## config.mk

```make
export PLATFORM = ihp-sg13g2
export DESIGN_NAME = bp_gshare
export DESIGN_NICKNAME = d
export VERILOG_FILES = /design/src/rtl/bp_gshare_pkg.sv /design/src/rtl/bp_gshare_btb_dm.sv /design/src/rtl/bp_gshare.sv
export SDC_FILE = /design/constraint.sdc
export NUM_CORES = 2
export LEC_CHECK = 0
export BUFFER_PORTS_ARGS = -buffer_cell sg13g2_buf_4
export CAP_MARGIN = 20
export CORE_UTILIZATION = 45
export DETAILED_ROUTE_END_ITERATION = 6
export PLACE_DENSITY = 0.71
export SLEW_MARGIN = 20
export SYNTH_ARGS = -nofsm -noshare
export SYNTH_HDL_FRONTEND = slang
export SYNTH_SLANG_ARGS = --single-unit
```

## constraint.sdc

```tcl
create_clock -name clk -period 9.7 [get_ports clk]
set_input_delay 2.91 -clock clk [delete_from_list [all_inputs] [get_ports clk]]
set_output_delay 2.91 -clock clk [all_outputs]
set_load 0.02 [all_outputs]
```

## src/rtl/bp_gshare_pkg.sv

```systemverilog
// Shared defaults and helpers for the gshare predictor and its BTB.
package bp_gshare_pkg;

  localparam int XLEN_DEF      = 32;
  localparam int BTB_IDX_W_DEF = 6;
  localparam int PHT_IDX_W_DEF = 8;
  localparam int GHR_W_DEF     = 8;
  localparam int CTR_W_DEF     = 2;

  // Weakly-not-taken: MSB clear, all lower bits set.
  function automatic int unsigned bp_ctr_reset(input int unsigned w);
    return (32'd1 << (w - 1)) - 32'd1;
  endfunction

endpackage

```

## src/rtl/bp_gshare_btb_dm.sv

```systemverilog
// Direct-mapped branch target buffer: one combinational read port, one synchronous write port.
module bp_btb_dm #(
  parameter int XLEN  = 32,
  parameter int IDX_W = 6
) (
  input  logic            clk,
  input  logic            rst_n,
  input  logic [XLEN-1:0] rd_pc,
  output logic            rd_hit,
  output logic [XLEN-1:0] rd_tgt,
  input  logic            wr_en,
  input  logic [XLEN-1:0] wr_pc,
  input  logic [XLEN-1:0] wr_tgt
);
  localparam int ENTRIES = 1 << IDX_W;
  localparam int TAG_W   = XLEN - 2 - IDX_W;

  logic [ENTRIES-1:0] vld_q;
  logic [TAG_W-1:0]   tag_q [ENTRIES];
  logic [XLEN-1:0]    tgt_q [ENTRIES];

  logic [IDX_W-1:0] rd_idx, wr_idx;
  logic             unused_ok;

  assign rd_idx    = rd_pc[IDX_W+1:2];
  assign wr_idx    = wr_pc[IDX_W+1:2];
  assign rd_hit    = vld_q[rd_idx] && (tag_q[rd_idx] == rd_pc[XLEN-1:IDX_W+2]);
  assign rd_tgt    = tgt_q[rd_idx];
  assign unused_ok = &{1'b0, rd_pc[1:0], wr_pc[1:0]};

  // Only valid bits need reset; tag/target are don't-care until validated.
  always_ff @(posedge clk or negedge rst_n) begin
    if (!rst_n)     vld_q         <= '0;
    else if (wr_en) vld_q[wr_idx] <= 1'b1;
  end

  always_ff @(posedge clk) begin
    if (wr_en) begin
      tag_q[wr_idx] <= wr_pc[XLEN-1:IDX_W+2];
      tgt_q[wr_idx] <= wr_tgt;
    end
  end

endmodule

```

## src/rtl/bp_gshare.sv

```systemverilog
// Gshare direction predictor with direct-mapped BTB; fetch-side prediction and
// execute-side resolve, training, history repair and flush generation.
module bp_gshare
  import bp_gshare_pkg::*;
#(
  parameter int XLEN      = XLEN_DEF,
  parameter int BTB_IDX_W = BTB_IDX_W_DEF,
  parameter int PHT_IDX_W = PHT_IDX_W_DEF,
  parameter int GHR_W     = GHR_W_DEF,
  parameter int CTR_W     = CTR_W_DEF
) (
  input  logic             clk,
  input  logic             rst_n,
  input  logic [XLEN-1:0]  pc_f,
  input  logic [XLEN-1:0]  pc4_f,
  input  logic             is_br_f,
  input  logic             stall_f,
  output logic [GHR_W-1:0] ghr_f,
  output logic             pred_tkn_f,
  input  logic [XLEN-1:0]  pc_d,
  input  logic             br_e,
  input  logic [XLEN-1:0]  pc_e,
  input  logic [XLEN-1:0]  pc4_e,
  input  logic             tkn_e,
  input  logic [XLEN-1:0]  tgt_e,
  input  logic [GHR_W-1:0] ghr_e,
  output logic [XLEN-1:0]  next_pc,
  output logic             flush,
  output logic [31:0]      mispred_cnt
);
  localparam int                PHT_N   = 1 << PHT_IDX_W;
  localparam logic [CTR_W-1:0]  CTR_RST = CTR_W'(bp_ctr_reset(CTR_W));
  localparam logic [CTR_W-1:0]  CTR_MAX = '1;

  logic [CTR_W-1:0]     pht_q [PHT_N];
  logic [GHR_W-1:0]     ghr_q;
  logic [PHT_IDX_W-1:0] pht_idx_f, pht_idx_e;
  logic [CTR_W-1:0]     ctr_f, ctr_e;
  logic                 btb_hit;
  logic [XLEN-1:0]      btb_tgt, pred_pc, exp_pc;

  bp_btb_dm #(.XLEN(XLEN), .IDX_W(BTB_IDX_W)) u_btb (
    .clk    (clk),
    .rst_n  (rst_n),
    .rd_pc  (pc_f),
    .rd_hit (btb_hit),
    .rd_tgt (btb_tgt),
    .wr_en  (br_e & tkn_e),
    .wr_pc  (pc_e),
    .wr_tgt (tgt_e)
  );

  assign pht_idx_f  = pc_f[PHT_IDX_W+1:2] ^ PHT_IDX_W'(ghr_q);
  assign pht_idx_e  = pc_e[PHT_IDX_W+1:2] ^ PHT_IDX_W'(ghr_e);
  assign ctr_f      = pht_q[pht_idx_f];
  assign ctr_e      = pht_q[pht_idx_e];
  assign ghr_f      = ghr_q;
  assign pred_tkn_f = is_br_f & btb_hit & ctr_f[CTR_W-1];
  assign pred_pc    = pred_tkn_f ? btb_tgt : pc4_f;

  // Resolve: D already holds whatever fetch guessed after E; mismatch means wrong path.
  assign exp_pc  = tkn_e ? tgt_e : pc4_e;
  assign flush   = br_e & (pc_d != exp_pc);
  assign next_pc = flush ? exp_pc : pred_pc;

  always_ff @(posedge clk or negedge rst_n) begin
    if (!rst_n) begin
      for (int i = 0; i < PHT_N; i++) pht_q[i] <= CTR_RST;
    end else if (br_e) begin
      if (tkn_e && ctr_e != CTR_MAX)      pht_q[pht_idx_e] <= ctr_e + 1'b1;
      else if (!tkn_e && ctr_e != '0)     pht_q[pht_idx_e] <= ctr_e - 1'b1;
    end
  end

  // Repair from the E snapshot beats the speculative shift of a squashed fetch.
  always_ff @(posedge clk or negedge rst_n) begin
    if (!rst_n) begin
      ghr_q       <= '0;
      mispred_cnt <= '0;
    end else begin
      if (flush)                  ghr_q <= {ghr_e[GHR_W-2:0], tkn_e};
      else if (is_br_f && !stall_f) ghr_q <= {ghr_q[GHR_W-2:0], pred_tkn_f};
      if (flush) mispred_cnt <= mispred_cnt + 32'd1;
    end
  end

endmodule

```

== Yosys cells after proc, flatten, opt, wreduce, memory -nomap -nowiden ==
Memory sizes are Yosys's and may differ from the RTL's.
Index checks and enable logic that the tools add are counted.

* Reductions and logical operators: 12
* $lt $le $gt $ge: 6
* Shift-type cells: 0
* Equality and inequality tests: 3
* $add $sub $neg: 3
* Multiplexer cells: 23
* Div/mod/pow operators: 0
* Bitwise logic cells: 9
* Multiply operators: 0

{| class="wikitable"
|+ Operators with widths
! kind !! number
|-
| bitwise mux 512 bit || 2
|-
| 2-to-1 mux 512 bit || 2
|-
| 2-to-1 mux 32 bit || 3
|-
| OR 64 bit || 1
|-
| adder 32 x 1 -> 32 bit, second input constant || 1
|-
| binary-select mux 2 bit (select 8 bit) || 2
|-
| inequality test 32 bit || 1
|-
| equality test 24 bit || 1
|-
| greater-or-equal comparator 9 bit, second input constant || 2
|-
| NOT 8 -> 9 bit || 2
|-
| demux 2 bit (select 8 bit) || 1
|-
| 2-to-1 mux 8 bit || 2
|-
| bitwise XOR 8 bit || 2
|-
| < comparator 6 x 7 -> 1 bit, second input constant || 2
|-
| 2-to-1 mux 2 bit || 5
|-
| < comparator 9 x 1 -> 1 bit, second input constant || 1
|-
| binary-select mux 1 bit (select 6 bit) || 1
|-
| demux 1 bit (select 6 bit) || 1
|-
| greater-or-equal comparator 6 x 1 -> 1 bit, second input constant || 1
|-
| logical AND 1 bit || 6
|-
| nonzero test 2 bit || 3
|-
| bitwise AND 1 bit || 4
|-
| 2-to-1 mux 1 bit || 4
|-
| adder 2 x 1 -> 2 bit, second input constant || 1
|-
| 4 further kinds || 5
|}

* Bits in latches: 0
* Output and inout bits: 74
* Bits in read-only memories: 0
* Flip-flop bits (word level): 616
* Input bits: 206
* Bits in writable memories: 3584
* Memories kept: 2

{| class="wikitable"
|+ Memory list
! memory !! words !! width !! read ports !! clocked after memory_dff !! write ports !! line !! source
|-
| u_btb.tgt_q || 64 || 32 || 1 || 0 || 1 || bp_gshare_btb_dm.sv:20 || <nowiki>logic [XLEN-1:0] tgt_q [ENTRIES];</nowiki>
|-
| u_btb.tag_q || 64 || 24 || 1 || 0 || 1 || bp_gshare_btb_dm.sv:19 || <nowiki>logic [TAG_W-1:0] tag_q [ENTRIES];</nowiki>
|}

== Longest topological paths before layout ==
* Depth in word-level cells: 9
* Mapped depth: 21
* Depth with buffers taken out: 11

== Hierarchy ==
From an unflattened synthesis, not the netlist that was laid out.

* Cells, all modules: 13183
* Area total of the unflattened synthesis: 368946.8 um^2

{| class="wikitable"
|+ By module, submodules not included
! module !! seq. area each (um^2) !! area each (um^2) !! instances !! cells each
|-
| bp_btb_dm || 178711.1 || 307768.7 || 1 || 10571
|-
| bp_gshare || 27041.8 || 61178.2 || 1 || 2612
|}

== Worst setup path after synthesis ==
No wires, ideal clock.

* Kind: input to output
* Start point: in pc_f[4]
* End point: out next_pc[31]
* Required time: 6790 ps
* Slack: 1842 ps
* Stages: 14
* Arrival time: 4948 ps
* Cells stage by stage: buf_8 buf_8 buf_8 buf_4 buf_8 buf_4 buf_2 buf_4 buf_2 mux4_1 mux4_1 mux4_1 mux2_1 mux2_1

* Longest elaborated chain between the ends: 8

{| class="wikitable"
|+ Ends and longest elaborated chain
! item !! line !! source
|-
| start, declared || bp_gshare.sv:14 || <nowiki>input logic [XLEN-1:0] pc_f,</nowiki>
|-
| bitwise XOR 8 bit || bp_gshare.sv:53 || <nowiki>assign pht_idx_f = pc_f[PHT_IDX_W+1:2] ^ PHT_IDX_W'(ghr_q);</nowiki>
|-
| NOT 8 -> 9 bit (not written as such) || bp_gshare.sv:55 || <nowiki>assign ctr_f = pht_q[pht_idx_f];</nowiki>
|-
| binary-select mux 2 bit (select 8 bit) || bp_gshare.sv:55 ||
|-
| 2-to-1 mux 2 bit (not written as such) (2 in series) || bp_gshare.sv:55 ||
|-
| bitwise AND 1 bit || bp_gshare.sv:58 || <nowiki>assign pred_tkn_f = is_br_f & btb_hit & ctr_f[CTR_W-1];</nowiki>
|-
| 2-to-1 mux 32 bit * || bp_gshare.sv:59 || <nowiki>assign pred_pc = pred_tkn_f ? btb_tgt : pc4_f;</nowiki>
|-
| 2-to-1 mux 32 bit * || bp_gshare.sv:64 || <nowiki>assign next_pc = flush ? exp_pc : pred_pc;</nowiki>
|-
| end, declared || bp_gshare.sv:27 || <nowiki>output logic [XLEN-1:0] next_pc,</nowiki>
|}

Mark *: on every way between the ends. The rest lies on a longest branch, timed or not. The select of a mux whose other input is x is not followed.

== Worst setup path after layout ==
* Start point: in pc_f[7]
* End point: out next_pc[1]

Same word-level chain as after synthesis.

==> metrics.md <==
| Metric | Value |
|---|---|
| Status | finished with violations |
| Violated checks | max-fanout violations |
| Die Footprint | 873000 um2 |
| Arr. time, crit path | 6.52 ns |
| Number of nets at the end of the flow | 18500 |
| DIE HEIGHT | 935 um |
| Core Area | 805000 um2 |
| Number of iterations in the first detailed-routing pass | 5 |
| Top-level I/O count | 280 |
| Insertion delay of the later-clocked pin in the worst-skew pair | 0.57 ns |
| Most used flip-flop cell after synthesis | sg13g2_dfrbpq_1 |
| Max Cap Viol | 0 |
| Synthesized flop and latch total | 4200 |
| Width of the die | 935 um |
| Area of placed instances | 394000 um2 |
| All-layer global routing usage | 12.4% |
| Detailed placement HPWL | 644000 um |
| Levels on crit path | 18 |
| Launching instance or port of the critical path | pc_f[7] |
| Mean number of vias per cell | 6.65 |
| Yosys Warn Count | 1 |
| Maximum vdd drop | 0.00255 V |
| Cell leakage power | 26.8 uW |
| TritonCTS clock tree | built |
| Number of cells traversed by the worst register-to-register path | 15 |
| Total power per unit cell area | 108 nW/um2 |
| Setup violators final | 0 |
| Cell-by-cell trace of the critical path | buf_4 > buf_1 > nand2b_1 > buf_2 > nor2_1 > o21ai_1 > a21oi_1 > a22oi_1 > nand4_1 > xor2_1 > nor4_2 > nand4_1 > buf_4 > buf_8 > buf_1 > mux2_1 > mux2_1 > buf_4 |
| Kind of end point of the critical path | output pin |
| Max Root-Sink Buffers | 5 |
| Hold slack | 0.283 ns |
| Compound-gate portion of the synthesized area | 0.996% |
| Sequential-to-total area share from yosys stat | 56.5% |
| Period utilization | 97.3% |
| Vias in the first global route | 128000 |
| Maximum number of pins on one net before global-route repair | 17 |
| Post-detailed-route wirelength per cell | 47.2 um |
| Worst Hold Depth | 1 |
| Layout cell share with drive strength beyond 1 | 7.44% |
| Pins Over Slew Limit | 0 |
| Synth-to-Final Area Change | 17.4% |
| Worst-path fanout max | 8 |
| Initial antenna violation count | 18 |
| Wire length of the first global-routing pass | 1190000 um |
| Tap cell instance count | 0 |
| Final Hold Fails | 0 |
| Largest cells by area after synthesis | sg13g2_dfrbpq_1 (57%), sg13g2_mux2_1 (22%), sg13g2_mux4_1 (12%) |
| Buf+Inv Stages, Crit Path | 7 |
| Minimum clock period after layout | 9.43 ns |
| Most frequent CP cell | sg13g2_buf_4 |
| Max-fanout violation count | 8 |
| Max_slew headroom | 43.1% |
| Category of the critical setup timing path | in2out |
| Total number of vias | 122000 |
| Distinct cell type count of the synthesized netlist | 38 |
| Gate Count Post-Synth | 13300 |
| Routed length on Metal3 | 400000 um |
| Number of buffers created by CTS | 723 |
| Clock tree root driver cell | sg13g2_buf_16 |
| Transition time at the pin with the least slew margin | 1.43 ns |
| Post-detailed-route count of antenna-violating nets | 0 |
| Cell with the largest stage delay on the worst path | sg13g2_nand2b_1 |
| Final weighted congestion in routability-driven placement | 0.487 |
| Count of buffers from port buffering | 275 |
| H-tree depth reported by CTS | 7 |
| Aggregate global routing overflow | 0 |
| Initial detailed-routing violation count | 7948 |
| Std-Cell Rows | 237 |
| Fraction of synthesized cell area taken by the top area cell type | 56.5% |
| Metal2 Routed Length | 434000 um |
| Startpoint of the worst register-to-register path | pht_q[200] |
| Routed wire length | 866000 um |
| CP required | 6.79 ns |
| Hold Path Class | reg2reg |
| Final-layout fill cell count | 39800 |
| Average instance area after synthesis | 27.4 um2 |
| Share of cell area taken by muxes after synthesis | 34.3% |
| Initial standard-cell utilization of the core | 45.2% |
| Top cell family by delay on the critical path | buffers and inverters |
| Number of clock sinks seen by CTS | 4200 |
| Max Freq | 0.106 GHz |
| Netlist area before placement | 364000 um2 |
| Combinational family with the most area after synthesis | multiplexers |
| Worst Setup Start Kind | primary input |
| Setup Skew | 0.0322 ns |
| Cell area after layout | 427000 um2 |
| Hold path startpoint | mispred_cnt[31] |
| Cell type contributing the most total cell area after synthesis | sg13g2_dfrbpq_1 |
| Clock slew seen by the registers of the worst setup and hold paths | 0.02 ns |
| Highest cell delay on the worst timing path | 0.52 ns |
| Share of synthesized cell area in and, or, nand and nor gates | 2.98% |
| Length of routed Metal4 wiring | 30600 um |
| XOR/XNOR share of the synthesized area | 0.470% |
| DRC violation count after routing | 0 |
## synth_stat cells (8+ instances only)
master,count
sg13g2_xnor2_1,81
sg13g2_nand2b_1,124
sg13g2_a21o_1,10
sg13g2_o21ai_1,134
sg13g2_dfrbpq_1,4200
sg13g2_a221oi_1,39
sg13g2_buf_8,130
sg13g2_buf_4,154
sg13g2_a22oi_1,98
sg13g2_buf_16,17
sg13g2_mux2_1,4400
sg13g2_inv_1,201
sg13g2_or2_1,165
sg13g2_mux4_1,1183
sg13g2_nor4_1,36
sg13g2_nand2_1,155
sg13g2_or3_1,17
sg13g2_buf_2,248
sg13g2_and2_1,49
sg13g2_nor2_2,84
sg13g2_xor2_1,37
sg13g2_a21oi_1,72
sg13g2_nor2b_1,26
sg13g2_nor3_1,87
sg13g2_nor2_1,279
sg13g2_or2_2,25
sg13g2_and4_1,8
sg13g2_nand3_1,75
sg13g2_buf_1,1080
sg13g2_nand4_1,55
## layer usage
layer | global-route usage [%] | part of all wire [%] | vias to the layer above
Metal1 | - | - | 59500
Metal2 | 28.6 | 50 | 59200
Metal3 | 20.9 | 46 | 3046
Metal4 | 0.540 | 3.5 | 109
Metal5 | 0.0446 | 0.17 | -
## cell usage in the layout (no fill, tap or decap), types with 4 or more instances in the layout
cell type / Yosys / final
sg13g2_mux4_1: 1183 / 1183
sg13g2_antennanp: 0 / 13
sg13g2_or2_2: 25 / 25
sg13g2_xnor2_1: 81 / 81
sg13g2_nand2b_1: 124 / 123
sg13g2_buf_16: 17 / 739
sg13g2_or2_1: 165 / 165
sg13g2_a21oi_1: 72 / 72
sg13g2_xor2_1: 37 / 37
sg13g2_buf_8: 130 / 18
sg13g2_a22oi_1: 98 / 98
sg13g2_nand2_1: 155 / 155
sg13g2_a221oi_1: 39 / 39
sg13g2_buf_2: 248 / 178
sg13g2_o21ai_1: 134 / 134
sg13g2_mux2_1: 4400 / 4400
sg13g2_nor2_1: 279 / 278
sg13g2_and3_1: 7 / 7
sg13g2_buf_4: 154 / 302
sg13g2_and4_1: 8 / 8
sg13g2_buf_1: 1080 / 1835
sg13g2_nor4_2: 7 / 8
sg13g2_nor2b_1: 26 / 25
sg13g2_nor4_1: 36 / 35
sg13g2_inv_2: 3 / 4
sg13g2_tiehi: 1 / 3584
sg13g2_a21o_1: 10 / 10
sg13g2_nor2_2: 84 / 85
sg13g2_or4_1: 6 / 6
sg13g2_and2_1: 49 / 49
sg13g2_nand3_1: 75 / 75
sg13g2_inv_1: 201 / 200
sg13g2_nand4_1: 55 / 55
sg13g2_nand3b_1: 4 / 4
sg13g2_dfrbpq_1: 4200 / 4200
sg13g2_nor3_1: 87 / 87
sg13g2_or3_1: 17 / 17
## metrics by stage
stage	cells	setup TNS, ns	utilization (%)	setup slack (ns)	total power (uW)
floorplan	16900	0	-	1.84	28600
finish	18300	0	53.1	0.265	46100
global route	18300	-0.00494	53.1	-0.00494	47000
global placement	17600	-1.34	48.9	-0.0675	29500
detailed placement	17600	-1.32	48.9	-0.0867	29600
CTS	18300	0	53.0	0.136	46000
## worst register-to-register path, delay by kind of cell (launching register included)
kind                      cells  stage delay [ns]
xor gates and xnor gates      1             0.17
and+or+nand+nor               3             0.96
buffers and inverters         6             1.08
muxes                         3             0.53
DFF                           1             0.19
AOI/OAI and AO/OA             2             0.68
## cells by family (layout without fill, tap and decap cells)
kind of cell | count (synthesis) | count (layout)
xor gates and xnor gates | 118 | 118
muxes | 5583 | 5583
DFF | 4200 | 4200
AOI/OAI and AO/OA | 353 | 353
buffers and inverters | 1833 | 3276
other | 1 | 3597
and+or+nand+nor | 1212 | 1212
## repair_timing
action                                  CTS  global route
pin swaps                                 0             5
endpoints found under the hold margin     0             0
endpoints found under the setup margin   28            28
hold buffers                              0             0
resized for setup                         1             7
setup buffers                             0             3
## power by group
group,internal [uW],switching [uW]
clock network,11100,5530
logic,1900,1590
registers,25500,540
total,38400,7660
## final cells by class
class | count | area [um2] | area share [%]
flip-flops and latches | 4200 | 206000 | 48.1
inverters | 204 | 1120 | 0.262
multi-input cells | 7266 | 141000 | 33.0
diodes | 13 | 70.8 | 0.0166
tie cells | 3584 | 26000 | 6.09
clock buffers | 739 | 33500 | 7.84
repair buffers | 2333 | 19800 | 4.62
## registers in the layout (all words and copies together), names as in the netlist
| register | flops |
|---|---|
| u_btb.tgt_q | 2048 |
| u_btb.tag_q | 1536 |
| u_btb.vld_q | 64 |
| pht_q | 512 |
| mispred_cnt | 32 |
| ghr_f | 8 |
## final timing paths
path                       slack (ns)         endpoint
setup / recovery                 0.27       next_pc[1]
max in group asynchronous        5.13  mispred_cnt[24]
min in group asynchronous        2.59       pht_q[148]
hold / removal                   0.28  mispred_cnt[31]
hold reg to reg                  0.28  mispred_cnt[31]
setup reg to reg                 5.99       pht_q[141]
(Power assumes the default switching activity.)
